`src/rtl/mul_pkg.sv`:
```
// Shared types and partial-product tables for the 16x16 sequential sign-magnitude multiplier.
package mul_pkg;

   typedef enum logic [1:0] {ST_IDLE, ST_RUN, ST_DONE} state_e;

   typedef logic [1:0] pp_idx_t;

   localparam int NUM_PP = 4;

   // Bit k set means partial product k takes the high byte of that operand.
   localparam logic [NUM_PP-1:0] PP_A_HI = 4'b1010;
   localparam logic [NUM_PP-1:0] PP_B_HI = 4'b1100;

   function automatic logic [4:0] pp_shift(input pp_idx_t k);
      logic [4:0] sh;
      case (k)
         2'd0:    sh = 5'd0;
         2'd1:    sh = 5'd8;
         2'd2:    sh = 5'd8;
         default: sh = 5'd16;
      endcase
      return sh;
   endfunction

   // Returns {a_byte, b_byte} feeding partial product k.
   function automatic logic [15:0] pp_bytes(input pp_idx_t k, input logic [15:0] a,
                                             input logic [15:0] b);
      logic [7:0] ab;
      logic [7:0] bb;
      ab = PP_A_HI[k] ? a[15:8] : a[7:0];
      bb = PP_B_HI[k] ? b[15:8] : b[7:0];
      return {ab, bb};
   endfunction

endpackage

```
`src/rtl/mul16_pp_acc.sv`:
```
// 32-bit shift-add accumulator: clears at operation start, adds each shifted partial product.
module mul16_pp_acc
   import mul_pkg::*;
(
   input  logic        clk,
   input  logic        rst_n,
   input  logic        clr_i,
   input  logic        en_i,
   input  pp_idx_t     sel_i,
   input  logic [15:0] mul_p_i,
   output logic [31:0] acc_o
);

   logic [31:0] acc_q;
   logic [31:0] acc_d;

   always_comb begin
      acc_d = acc_q;
      if (clr_i) begin
         acc_d = '0;
      end else if (en_i) begin
         acc_d = acc_q + ({16'd0, mul_p_i} << pp_shift(sel_i));
      end
   end

   always_ff @(posedge clk or negedge rst_n) begin
      if (!rst_n) begin
         acc_q <= '0;
      end else begin
         acc_q <= acc_d;
      end
   end

   assign acc_o = acc_q;

endmodule

```
`src/rtl/mul16_seq_ctrl.sv`:
```
// Sequencer building a 16x16 sign-magnitude product from four passes through one external
// 8x8 unsigned multiplier, with optional skipping of partial products that have a zero byte.
module mul16_seq_ctrl
   import mul_pkg::*;
#(
   parameter int MUL_LAT   = 1,
   parameter bit SKIP_ZERO = 1'b1
) (
   input  logic        clk,
   input  logic        rst_n,
   input  logic        in_valid,
   output logic        in_ready,
   input  logic [15:0] a,
   input  logic [15:0] b,
   input  logic        asign,
   input  logic        bsign,
   output logic        mul_en,
   output logic [7:0]  mul_a,
   output logic [7:0]  mul_b,
   input  logic [15:0] mul_p,
   output logic        out_valid,
   input  logic        out_ready,
   output logic [31:0] m,
   output logic        sign,
   output logic        busy
);

   localparam int CNT_W = (MUL_LAT > 0) ? $clog2(MUL_LAT + 1) : 1;
   localparam logic [CNT_W-1:0] LAT_C = CNT_W'(MUL_LAT);

   state_e           state_q, state_d;
   pp_idx_t          k_q, k_d;
   logic             fin_q, fin_d;
   logic [CNT_W-1:0] cnt_q, cnt_d;
   logic             sign_q, sign_d;
   logic [15:0]      a_q, b_q;
   logic             acc_clr;
   logic             pp_found;
   logic             pp_done;
   pp_idx_t          pp_k;
   logic [15:0]      pp_ab;
   logic [31:0]      acc;

   // Lowest-numbered pending partial product at or after k_q; skipped ones cost no cycles.
   always_comb begin
      logic [15:0] cand;
      pp_found = 1'b0;
      pp_k     = k_q;
      cand     = '0;
      for (int i = NUM_PP - 1; i >= 0; i--) begin
         cand = pp_bytes(pp_idx_t'(i), a_q, b_q);
         if ((state_q == ST_RUN) && !fin_q && (i >= int'(k_q)) &&
             (!SKIP_ZERO || ((cand[15:8] != 8'd0) && (cand[7:0] != 8'd0)))) begin
            pp_found = 1'b1;
            pp_k     = pp_idx_t'(i);
         end
      end
   end

   assign pp_ab   = pp_bytes(pp_k, a_q, b_q);
   assign pp_done = pp_found && (cnt_q == LAT_C);

   always_comb begin
      state_d = state_q;
      k_d     = k_q;
      fin_d   = fin_q;
      cnt_d   = cnt_q;
      sign_d  = sign_q;
      acc_clr = 1'b0;
      case (state_q)
         ST_IDLE: begin
            if (in_valid) begin
               state_d = ST_RUN;
               k_d     = '0;
               fin_d   = 1'b0;
               cnt_d   = '0;
               sign_d  = asign ^ bsign;
               acc_clr = 1'b1;
            end
         end
         ST_RUN: begin
            if (!pp_found) begin
               state_d = ST_DONE;
            end else if (pp_done) begin
               cnt_d = '0;
               if (pp_k == 2'd3) begin
                  fin_d = 1'b1;
               end else begin
                  k_d = pp_idx_t'(pp_k + 2'd1);
               end
            end else begin
               cnt_d = cnt_q + CNT_W'(1);
            end
         end
         ST_DONE: begin
            if (out_ready) begin
               state_d = ST_IDLE;
            end
         end
         default: state_d = ST_IDLE;
      endcase
   end

   always_ff @(posedge clk or negedge rst_n) begin
      if (!rst_n) begin
         state_q <= ST_IDLE;
         k_q     <= '0;
         fin_q   <= 1'b0;
         cnt_q   <= '0;
         sign_q  <= 1'b0;
      end else begin
         state_q <= state_d;
         k_q     <= k_d;
         fin_q   <= fin_d;
         cnt_q   <= cnt_d;
         sign_q  <= sign_d;
      end
   end

   // Operand magnitudes are pure data; they are only read while RUN is active.
   always_ff @(posedge clk) begin
      if ((state_q == ST_IDLE) && in_valid) begin
         a_q <= a;
         b_q <= b;
      end
   end

   mul16_pp_acc u_acc (
      .clk     (clk),
      .rst_n   (rst_n),
      .clr_i   (acc_clr),
      .en_i    (pp_done),
      .sel_i   (pp_k),
      .mul_p_i (mul_p),
      .acc_o   (acc)
   );

   assign in_ready  = (state_q == ST_IDLE);
   assign busy      = (state_q != ST_IDLE);
   assign out_valid = (state_q == ST_DONE);
   assign m         = out_valid ? acc : 32'd0;
   assign sign      = out_valid ? sign_q : 1'b0;
   assign mul_en    = pp_found;
   assign mul_a     = pp_found ? pp_ab[15:8] : 8'd0;
   assign mul_b     = pp_found ? pp_ab[7:0] : 8'd0;

endmodule
```
`config.mk`:
```
export PLATFORM = asap7
export DESIGN_NAME = mul16_seq_ctrl
export DESIGN_NICKNAME = d
export VERILOG_FILES = /design/src/rtl/mul_pkg.sv /design/src/rtl/mul16_pp_acc.sv /design/src/rtl/mul16_seq_ctrl.sv
export SDC_FILE = /design/constraint.sdc
export NUM_CORES = 1
export LEC_CHECK = 0
export ABC_AREA = 0
export BUFFER_PORTS_ARGS = -buffer_cell BUFx3_ASAP7_75t_R
export CAP_MARGIN = 10
export CORE_MARGIN = 1.2
export CORE_UTILIZATION = 65
export CORNER = WC
export DETAILED_ROUTE_END_ITERATION = 12
export GPL_ROUTABILITY_DRIVEN = 0
export PLACE_DENSITY = 0.86
export SLEW_MARGIN = 10
export SYNTH_ARGS = -nofsm -noshare
export SYNTH_HDL_FRONTEND = slang
export SYNTH_SLANG_ARGS = --single-unit
```
`constraint.sdc`:
```
# times in ps, capacitances in fF
create_clock -name clk -period 2320 [get_ports clk]
set_clock_uncertainty 15 [all_clocks]
set_input_delay 116 -clock clk [delete_from_list [all_inputs] [get_ports clk]]
set_output_delay 116 -clock clk [all_outputs]
set_load 0.5 [all_outputs]
```
==> metrics.yaml, run 1 <==
route:
  drt_pass1_iterations: 4
  drc_errors: 0
  wl_per_cell_microns: 2.50
  num_vias: 9547
  drt_iter0_markers: 381
  drt-m2-wl_microns: 896
  wl_m4_microns: 415
  m3WireLength_mm: 1.41
  wl_mm: 2.82
  vias_per_cell: 8.47
  drtAntennaViolNets: 0
worst_setup_path:
  crit_path_cell_trace: "INVx1 -> AND4x2 -> AO221x1 -> BUFx2 -> NAND2x1 -> AND2x2 -> FAx1 -> INVx1 -> NAND2x1 -> MAJx2 -> AO32x1 -> AND4x1 -> OR3x1 -> OA22x2 -> OA221x2 -> NOR3x2 -> OR2x2 -> AO33x2 -> OR3x1"
  path_class: "flop to flop"
  r2r_cells: 19
  crit_start: "state_q[0]"
  slowest_stage: "DFFASRHQNx1"
  max_stage_delay_ps: 159
  rr_endpoint: "u_acc.acc_o[28]"
  r2r_slack_ps: 1137
  rr_startpoint: "state_q[0]"
  start_kind: "flop"
  cp.required_ps: 2398
  critPathCaptureType: "flop"
  cp.arrival_ps: 1260
  critPathMaxFanout: 32
timing:
  tightest_slew_ps: 256
  slew_headroom_pct: 20.1
  layout_min_cycle_time_ps: 1183
  hold_violations: 0
  finalSetupTns_ps: 0
  slew_viol_final: 0
  post-route-period-util_pct: 51.0
  setup_viol: 0
  setup_slack_ps: 1137
  rsz0062_at_grt: "false"
  fmax_mhz: 846
pwr:
  finalPower_mw: 0.381
  p_leak_nw: 1450
  ir_drop_mv: 1.12
  power.density_nw_per_um2: 3080
clocking:
  cts_num_sinks: 71
  cts_root_buffer: "BUFx4"
  cts_setup_buffers: 0
  clk_pin_slew_ps: 38
  cts_max_path_buffers: 2
  hold_buffers: 0
  h-tree-depth: 3
  numCtsBuffers: 9
  clock_latency_ps: 98
  ctsResizeCount: 0
  cts_tree: "done"
status:
  status: "complete, no violations"
floorplanning:
  core_area_sq_um: 170
  die_x_microns: 15.6
  fp.dieH_microns: 15.6
  die_area_sq_um: 243
  row_count: 48
  ioPinCount: 107
  start_util_pct: 66.4
yosys:
  synthArstFlopShare_pct: 54.9
  ys_ff_latch: 71
  synth_area_per_cell_sq_um: 0.121
  yosys_warnings: 1
  synthCells: 933
  yosysSeqAreaShare_pct: 21.4
  syn_area_sq_um: 113
  yosysUniqueCellTypes: 55
  synthFlopType: "DFFASRHQNx1"
global_route:
  grtUsageTotal_pct: 13.9
  grt_pass1_wl_mm: 4.39
  grt_overflow_total: 0
  grt_pass1_vias: 8641
  grt_max_degree: 69
finish:
  seqCellArea_sq_um: 24.1
  fillers: 950
  final_nets: 1081
  postLayoutCoreUtil_pct: 72.8
  final_common_cell: "BUFx3"
  multiInputGateArea_sq_um: 79.8
  mostFrequentLayoutCells: "106 x BUFx3, 79 x AO21x1, 75 x AND3x1, 73 x INVx1, 56 x NAND2x1"
  diodes: 0
  area_delta_synth_final_pct: 9.67
  drive_gt1_share_pct: 39.3
min_path:
  min_from: "out_ready"
  hold_depth: 2
  min_path_type: "input pin to flop"
  min_to: "state_q[1]"
place:
  pre_cts_ws_ps: 1162
  port_buffers: 106
  post-dp-hpwl_mm: 2.10
run:
  cap_violations: 0
-- flip-flops by register name, summed over array words and instances (netlist names) --
signal and count:
u_acc.acc_o 32, a_q 16, b_q 16, k_q 2
state_q 2, cnt_q 1, fin_q 1, sign_q 1
-- area by class of cell --
| type | count | share of cell area, % |
|---|---|---|
| Sequential cell | 71 | 19.5 |
| Tap cell | 96 | 2.26 |
| Tie cell | 39 | 1.38 |
| Clock inverter | 6 | 0.671 |
| Inverter | 74 | 2.65 |
| Clock buffer | 10 | 1.10 |
| Multi-Input combinational cell | 717 | 64.5 |
| Timing Repair Buffer | 114 | 7.99 |
-- cell usage after synthesis, types with 3 or more instances --
master        n  area share (%)
MAJx2        17             2.0
AND4x1       23             2.1
XNOR2x1       3            0.46
NAND3x1       4            0.57
AO211x2       4            0.83
NOR2x1       45             3.5
XNOR2x2      48             6.8
AND2x2       46             3.6
OAI21x1      32             3.3
AO221x2       5            0.71
NAND2x1      56             4.3
XOR2x2        6            0.85
INVx1        73             2.8
OA31x2       12             2.3
OA211x2      47             4.9
OR5x1         5            0.52
DFFASRHQNx1  39              13
OAI22x1      14             1.8
AO21x2        4            0.36
AND4x2        6            0.62
AOI21x1      25             2.6
OA21x2       36             3.3
AO221x1       7            0.90
AO21x1       81             6.3
OR3x1        42             3.3
OR2x2        19             1.5
AO33x2        3            0.39
DFFHQNx1     32             8.3
AND3x1       75             5.8
AO31x2        8             1.7
OR4x1        11            0.99
AO32x1        6            0.62
AOI211x1      4            0.62
BUFx2        62             4.0
AOI221x1      4            0.72
-- worst max path at each step --
stage	to	slack [ps]	depth (start not counted)
finish	u_acc.acc_o[28]	1137	19
global route	u_acc.acc_o[28]	1108	19
CTS	u_acc.acc_o[28]	1155	19
detailed placement	u_acc.acc_o[18]	1162	18
global placement	u_acc.acc_o[30]	1183	18
floorplan	u_acc.acc_o[18]	1365	19
-- where the power goes --
group | total [mW] | switching, mW | internal [mW] | leakage (nW)
sequential | 0.0670 | 0.0173 | 0.0495 | 182
clock | 0.0224 | 0.0122 | 0.0102 | 35.2
combinational | 0.292 | 0.150 | 0.141 | 1240
total | 0.381 | 0.180 | 0.200 | 1450
-- routing by layer --
metal  track usage, %  vias up  share of wire (%)
M7                  0        -                  0
M6                  0        0               0.14
M5               3.12        8                3.0
M4               4.46      114                 15
M3               29.1      878                 50
M2               30.7     5054                 32
M1                  -     3493                  -
-- worst max-delay path: cells and delay by family, from the launching register on --
family / cells / cell delay [ps]
AOI/OAI and AO/OA: 5 / 246
adders and majority gates: 2 / 81
buffers and inverters: 3 / 183
DFF: 1 / 159
and+or+nand+nor: 9 / 483
-- logic make-up after synthesis --
| kind of cell | Yosys count | share of synthesized area [%] |
|---|---|---|
| buffers and inverters | 144 | 7.92 |
| other | 1 | 0.0387 |
| DFF | 71 | 21.4 |
| xor gates and xnor gates | 58 | 8.29 |
| adders and majority gates | 18 | 2.16 |
| and+or+nand+nor | 340 | 27.8 |
| AOI/OAI and AO/OA | 301 | 32.5 |
-- stage by stage --
| stage | area, sq um | hold slack, ps | instances |
|---|---|---|---|
| 2_1_floorplan | 115 | 72.8 | 971 |
| 3_3_place_gp | 122 | 82.4 | 1111 |
| 3_5_place_dp | 122 | 83.7 | 1111 |
| 4_1_cts | 124 | 7.50 | 1127 |
| 5_1_grt | 124 | 2.56 | 1127 |
| 6_report | 124 | 8.43 | 1127 |
Note: power is estimated with default switching activity, not from simulation.
==> inputs of run 2 (changes only) <==
CORE_UTILIZATION = 60   (was 65)
PLACE_DENSITY = 0.8   (was 0.86)
clock period = 1140 ps   (was 2320 ps; I/O delays follow)
==> metrics.yaml, run 2 (synthesized netlist as in run 1, its figures left out) <==
finish:
  largest_reg_flops: 32  # unchanged
  finalInstanceArea_sq_um: 129  # was 124 sq um
  area_delta_synth_final_pct: 14.4  # was 9.67%
  final_nets: 1148  # was 1081
  drive_gt1_share_pct: 43.0  # was 39.3%
  diodes: 0  # unchanged
  final_common_cell: "BUFx3"  # unchanged
  fillers: 1009  # was 950
  mostFrequentLayoutCells: "108 x BUFx3, 79 x AO21x1, 75 x AND3x1, 73 x INVx1, 73 x BUFx2"  # was 106 x BUFx3, 79 x AO21x1, 75 x AND3x1, 73 x INVx1, 56 x NAND2x1
place:
  post-dp-hpwl_mm: 2.14  # was 2.10 mm
  place_area_sq_um: 122  # about the same
  port_buffers: 106  # unchanged
  pre_cts_ws_ps: 175  # was 1162 ps
route:
  drt_pass1_iterations: 5  # was 4
  wl_m4_microns: 400  # was 415 microns
  drt_iter0_markers: 231  # was 381
  num_vias: 9865  # was 9547
  wl_mm: 2.90  # was 2.82 mm
  m3WireLength_mm: 1.48  # was 1.41 mm
  vias_per_cell: 8.23  # was 8.47
  drc_errors: 0  # unchanged
  top_layer: "M6"  # unchanged
  wl_per_cell_microns: 2.42  # was 2.50 microns
  drtAntennaViolNets: 0  # unchanged
  drt-m2-wl_microns: 934  # was 896 microns
clocking:
  clock_latency_ps: 98  # about the same
  cts_tree: "done"  # unchanged
  numCtsBuffers: 9  # unchanged
  cts_num_sinks: 71  # unchanged
  hold_buffers: 63  # was 0
  cts_root_buffer: "BUFx4"  # unchanged
  ctsResizeCount: 0  # unchanged
  cts_setup_buffers: 0  # unchanged
  clk_pin_slew_ps: 40  # was 38 ps
  cts_max_path_buffers: 2  # unchanged
  h-tree-depth: 3  # unchanged
worst_setup_path:
  start_kind: "flop"  # unchanged
  critPathMaxFanout: 6  # was 32
  cp.required_ps: 1194  # was 2398 ps
  critPathCaptureType: "flop"  # unchanged
  cp.arrival_ps: 1034  # was 1260 ps
  path_class: "flop to flop"  # unchanged
timing:
  fmax_mhz: 1020  # was 846 MHz
  slew_viol_final: 0  # unchanged
  finalSetupTns_ps: 0  # unchanged
  setup_viol: 0  # unchanged
  post-route-period-util_pct: 86.0  # was 51.0%
  layout_min_cycle_time_ps: 980  # was 1183 ps
  tightest_slew_ps: 255  # was 256 ps
  setup_slack_ps: 160  # was 1137 ps
  hold_slack_ps: 5.89  # was 8.43 ps
  rsz0062_at_grt: "false"  # unchanged
  slew_headroom_pct: 20.2  # was 20.1%
  hold_violations: 0  # unchanged
pwr:
  pwr-share-seq_pct: 17.2  # was 17.6%
  power.density_nw_per_um2: 6070  # was 3080 nW/um^2
  swShare_pct: 46.9  # was 47.1%
  p_leak_nw: 1520  # was 1450 nW
  ir_drop_mv: 2.70  # was 1.12 mV
  comb_power_share_pct: 76.7  # was 76.6%
  p_switching_mw: 0.367  # was 0.180 mW
  clkPwrFrac_pct: 6.1  # was 5.9%
  intPower_mw: 0.415  # was 0.200 mW
  finalPower_mw: 0.784  # was 0.381 mW
global_route:
  grt_max_degree: 57  # was 69
  grt_pass1_vias: 8808  # was 8641
  grtUsageTotal_pct: 13.2  # was 13.9%
  grt_pass1_wl_mm: 4.46  # was 4.39 mm
  grt_overflow_total: 0  # unchanged
floorplanning:
  core_area_sq_um: 184  # was 170 sq um
  fp.dieH_microns: 16.1  # was 15.6 microns
  row_count: 50  # was 48
  die_x_microns: 16.1  # was 15.6 microns
  start_util_pct: 61.2  # was 66.4%
  die_area_sq_um: 260  # was 243 sq um
  ioPinCount: 107  # unchanged
min_path:
  min_path_type: "input pin to flop"  # unchanged
status:
  status: "complete, no violations"  # unchanged
run:
  cap_violations: 0  # unchanged
-- run 2: cell count changes in the layout (fill, tap and decap cells not counted) --
cell and delta:
BUFx2 +66, BUFx3 +2, INVx6 -2, BUFx10 +1, BUFx5 -1, CKINVDCx5p33 +1
INVx3 -1, INVx5 +1
-- run 2: final timing paths --
| check | start | to | slack (ps) | cells after the start |
|---|---|---|---|---|
| setup / recovery | k_q[1] | u_acc.acc_o[18] | 160 | 18 |
| hold / removal | asign | sign_q | 6 | 3 |
| setup reg to reg | k_q[1] | u_acc.acc_o[18] | 160 | 18 |
| hold reg to reg | u_acc.acc_o[13] | u_acc.acc_o[13] | 85 | 1 |
| max in group asynchronous | rst_n | cnt_q | 950 | 5 |
| min in group asynchronous | rst_n | u_acc.acc_o[4] | 16 | 4 |
-- run 2: metal layers --
metal	up-vias	track usage [%]
M2	5271	29.0
M6	0	0
M3	831	28.3
M4	135	3.42
M1	3626	-
M7	-	0
M5	2	2.98
-- run 2: per-stage QoR --
step	instances	utilization (%)
final	1198	70.0
after global routing	1198	70.0
after CTS	1198	70.0
after detailed placement	1119	66.2
after global placement	1119	66.2
after floorplan	971	-
-- run 2: layout make-up --
| class | instances | area, sq um | area share, % |
|---|---|---|---|
| inverters | 74 | 3.28 | 2.54 |
| clock inverters | 5 | 0.948 | 0.734 |
| flip-flops and latches | 71 | 24.1 | 18.7 |
| well taps | 100 | 2.92 | 2.26 |
| multi-input cells | 717 | 79.8 | 61.8 |
| clock buffers | 11 | 1.56 | 1.21 |
| repair buffers | 181 | 14.8 | 11.4 |
| tie cells | 39 | 1.71 | 1.32 |
-- run 2: worst max-delay path, stage by stage (launching register included) --
cell and delay, ps:
DFFASRHQNx1 123, INVx1 29, OR4x1 66, OA33x2 62, NAND2x1 50, AND3x1 54
FAx1 33, INVx1 37, NAND2x1 20, MAJx2 45, AO32x1 47, AND4x1 29
OR3x1 54, OA22x2 52, OA221x2 72, OA21x2 50, XNOR2x1 36, OA211x2 54
AOI21x1 21
-- run 2: power groups by stage --
stage	Sequential (mW)	Combinational [mW]	Clock [mW]
3_5_place_dp	0.136	0.587	0
2_1_floorplan	0.128	0.524	0
3_3_place_gp	0.135	0.584	0
6_report	0.135	0.601	0.0479
4_1_cts	0.134	0.593	0.0480
5_1_grt	0.137	0.621	0.0498
==> inputs of run 3 (changes only) <==
REMOVE_ABC_BUFFERS = 1   (was default)
==> metrics.yaml, run 3 (synthesized netlist as in run 1, its figures left out) <==
status:
  status: "complete, no violations"  # unchanged
route:
  drtAntennaViolNets: 0  # unchanged
  drc_errors: 0  # unchanged
  drt_iter0_markers: 345  # was 231
  num_vias: 9758  # was 9865
  vias_per_cell: 8.12  # was 8.23
  wl_mm: 2.92  # was 2.90 mm
  wl_per_cell_microns: 2.43  # was 2.42 microns
  drt_pass1_iterations: 4  # was 5
finish:
  largest_reg_flops: 32  # unchanged
  drive_gt1_share_pct: 43.1  # was 43.0%
  finalNonFillerCells: 1201  # was 1198
  diodes: 0  # unchanged
  fillers: 1004  # was 1009
  mostFrequentLayoutCells: "106 x BUFx3, 79 x AO21x1, 77 x BUFx2, 75 x AND3x1, 73 x INVx1"  # was 108 x BUFx3, 79 x AO21x1, 75 x AND3x1, 73 x INVx1, 73 x BUFx2
  finalInstanceArea_sq_um: 130  # was 129 sq um
  final_nets: 1151  # was 1148
  final_common_cell: "BUFx3"  # unchanged
  area_delta_synth_final_pct: 14.9  # was 14.4%
pwr:
  power.density_nw_per_um2: 6020  # was 6070 nW/um^2
  p_switching_mw: 0.367  # about the same
  pwr-share-seq_pct: 17.3  # was 17.2%
  clkPwrFrac_pct: 6.1  # about the same
  comb_power_share_pct: 76.6  # was 76.7%
  swShare_pct: 47.0  # was 46.9%
  p_leak_nw: 1520  # about the same
  ir_drop_mv: 2.33  # was 2.70 mV
  intPower_mw: 0.412  # was 0.415 mW
clocking:
  ctsResizeCount: 0  # unchanged
  cts_root_buffer: "BUFx4"  # unchanged
  clock_latency_ps: 98  # about the same
  h-tree-depth: 3  # unchanged
  cts_num_sinks: 71  # unchanged
  clk_pin_slew_ps: 39  # was 40 ps
  cts_tree: "done"  # unchanged
  numCtsBuffers: 9  # unchanged
  cts_max_path_buffers: 2  # unchanged
  cts_setup_buffers: 0  # unchanged
run:
  cap_violations: 0  # unchanged
place:
  port_buffers: 106  # unchanged
  placed_cells: 1120  # was 1119
  post-dp-hpwl_mm: 2.11  # was 2.14 mm
  place_area_sq_um: 122  # about the same
worst_setup_path:
  max_stage_delay_ps: 127  # was 123 ps
  critPathMaxFanout: 34  # was 6
  crit_start: "state_q[1]"  # was k_q[1]
  path_class: "flop to flop"  # unchanged
  rr_startpoint: "state_q[1]"  # was k_q[1]
  slowest_stage: "DFFASRHQNx1"  # unchanged
  start_kind: "flop"  # unchanged
  cp.arrival_ps: 1068  # was 1034 ps
  critPathCaptureType: "flop"  # unchanged
  cp.required_ps: 1197  # was 1194 ps
  crit_path_cell_trace: "INVx4 -> BUFx2 -> OR3x1 -> OR4x1 -> AO21x2 -> OA211x2 -> OR5x1 -> OR3x1 -> OR5x1 -> OA21x2 -> NAND2x1 -> AO221x1 -> AO21x2"  # was INVx1 -> OR4x1 -> OA33x2 -> NAND2x1 -> AND3x1 -> FAx1 -> INVx1 -> NAND2x1 -> MAJx2 -> AO32x1 -> AND4x1 -> OR3x1 -> OA22x2 -> OA221x2 -> OA21x2 -> XNOR2x1 -> OA211x2 -> AOI21x1
global_route:
  grt_max_degree: 68  # was 57
  grt_pass1_vias: 8817  # was 8808
  grt_pass1_wl_mm: 4.50  # was 4.46 mm
  grt_overflow_total: 0  # unchanged
  grtUsageTotal_pct: 13.3  # was 13.2%
timing:
  fmax_mhz: 989  # was 1020 MHz
  hold_violations: 0  # unchanged
  tightest_slew_ps: 236  # was 255 ps
  setup_viol: 0  # unchanged
  slew_headroom_pct: 26.3  # was 20.2%
  post-route-period-util_pct: 88.7  # was 86.0%
  slew_viol_final: 0  # unchanged
  layout_min_cycle_time_ps: 1011  # was 980 ps
  rsz0062_at_grt: "false"  # unchanged
floorplanning:
  die_area_sq_um: 260  # unchanged
  die_x_microns: 16.1  # unchanged
  start_util_pct: 61.2  # unchanged
  fp.dieH_microns: 16.1  # unchanged
  row_count: 50  # unchanged
  core_area_sq_um: 184  # unchanged
  ioPinCount: 107  # unchanged
min_path:
  min_path_type: "input pin to async pin"  # was input pin to flop
run 3: changes by cell type in the layout (fill, tap and decap cells not counted), sizes merged:
| cell | previous run | this run |
|---|---|---|
| BUF | 192 | 194 |
| CKINVDC | 2 | 4 |
| INV | 77 | 76 |
run 3: worst paths after layout:
path                            slack [ps]         endpoint  cells after the start
worst min-delay path                     5  u_acc.acc_o[16]                      4
worst max register to register         129  u_acc.acc_o[25]                     13
max in group asynchronous              943  u_acc.acc_o[18]                      5
worst min register to register          85   u_acc.acc_o[1]                      2
min in group clk                        12  u_acc.acc_o[30]                      3
worst max-delay path                   129  u_acc.acc_o[25]                     13
run 3: critical path, delay by kind of cell, from the launching register on:
kind / cells / cell delay (ps)
AOI/OAI and AO/OA: 5 / 350
buffers and inverters: 2 / 107
DFF: 1 / 127
and+or+nand+nor: 6 / 378
run 3: cell type report:
class	count	area [sq um]	share of cell area, %
Multi-Input combinational cell	717	79.8	61.5
Sequential cell	71	24.1	18.6
Timing Repair Buffer	184	15.0	11.6
Inverter	74	3.28	2.53
Tap cell	100	2.92	2.25
Tie cell	39	1.71	1.32
Clock inverter	6	1.50	1.16
Clock buffer	10	1.36	1.05
run 3: per-layer routing:
layer | global-route usage (%) | wire length, microns | vias up
M1 | - | - | 3632
M2 | 29.3 | 939 | 5231
M3 | 28.5 | 1490 | 792
M4 | 3.36 | 406 | 99
M5 | 3.08 | 82 | 4
M6 | 0 | 0 | 0
M7 | 0 | 0 | -
run 3: what timing repair did:
action,CTS,global route
endpoints found under the hold margin,72,1
hold buffers,63,2
setup endpoints to repair,0,0
run 3: power groups by stage:
stage               Combinational [mW]  Clock (mW)  Sequential [mW]
finish                           0.598      0.0475            0.135
global route                     0.620      0.0498            0.137
CTS                              0.591      0.0478            0.134
detailed placement               0.586           0            0.136
global placement                 0.583           0            0.136
floorplan                        0.487           0            0.134
run 3: metrics by stage:
stage               setup TNS (ps)  hold slack [ps]  util (%)  setup WS (ps)  power, mW
floorplan                     -535             13.8         -          -67.0      0.621
global placement                 0             55.5      66.2            151      0.719
detailed placement               0             56.3      66.2            139      0.722
CTS                              0             3.41      70.3            136      0.773
global route                     0             1.11      70.3            101      0.807
finish                           0             5.21      70.3            129      0.781
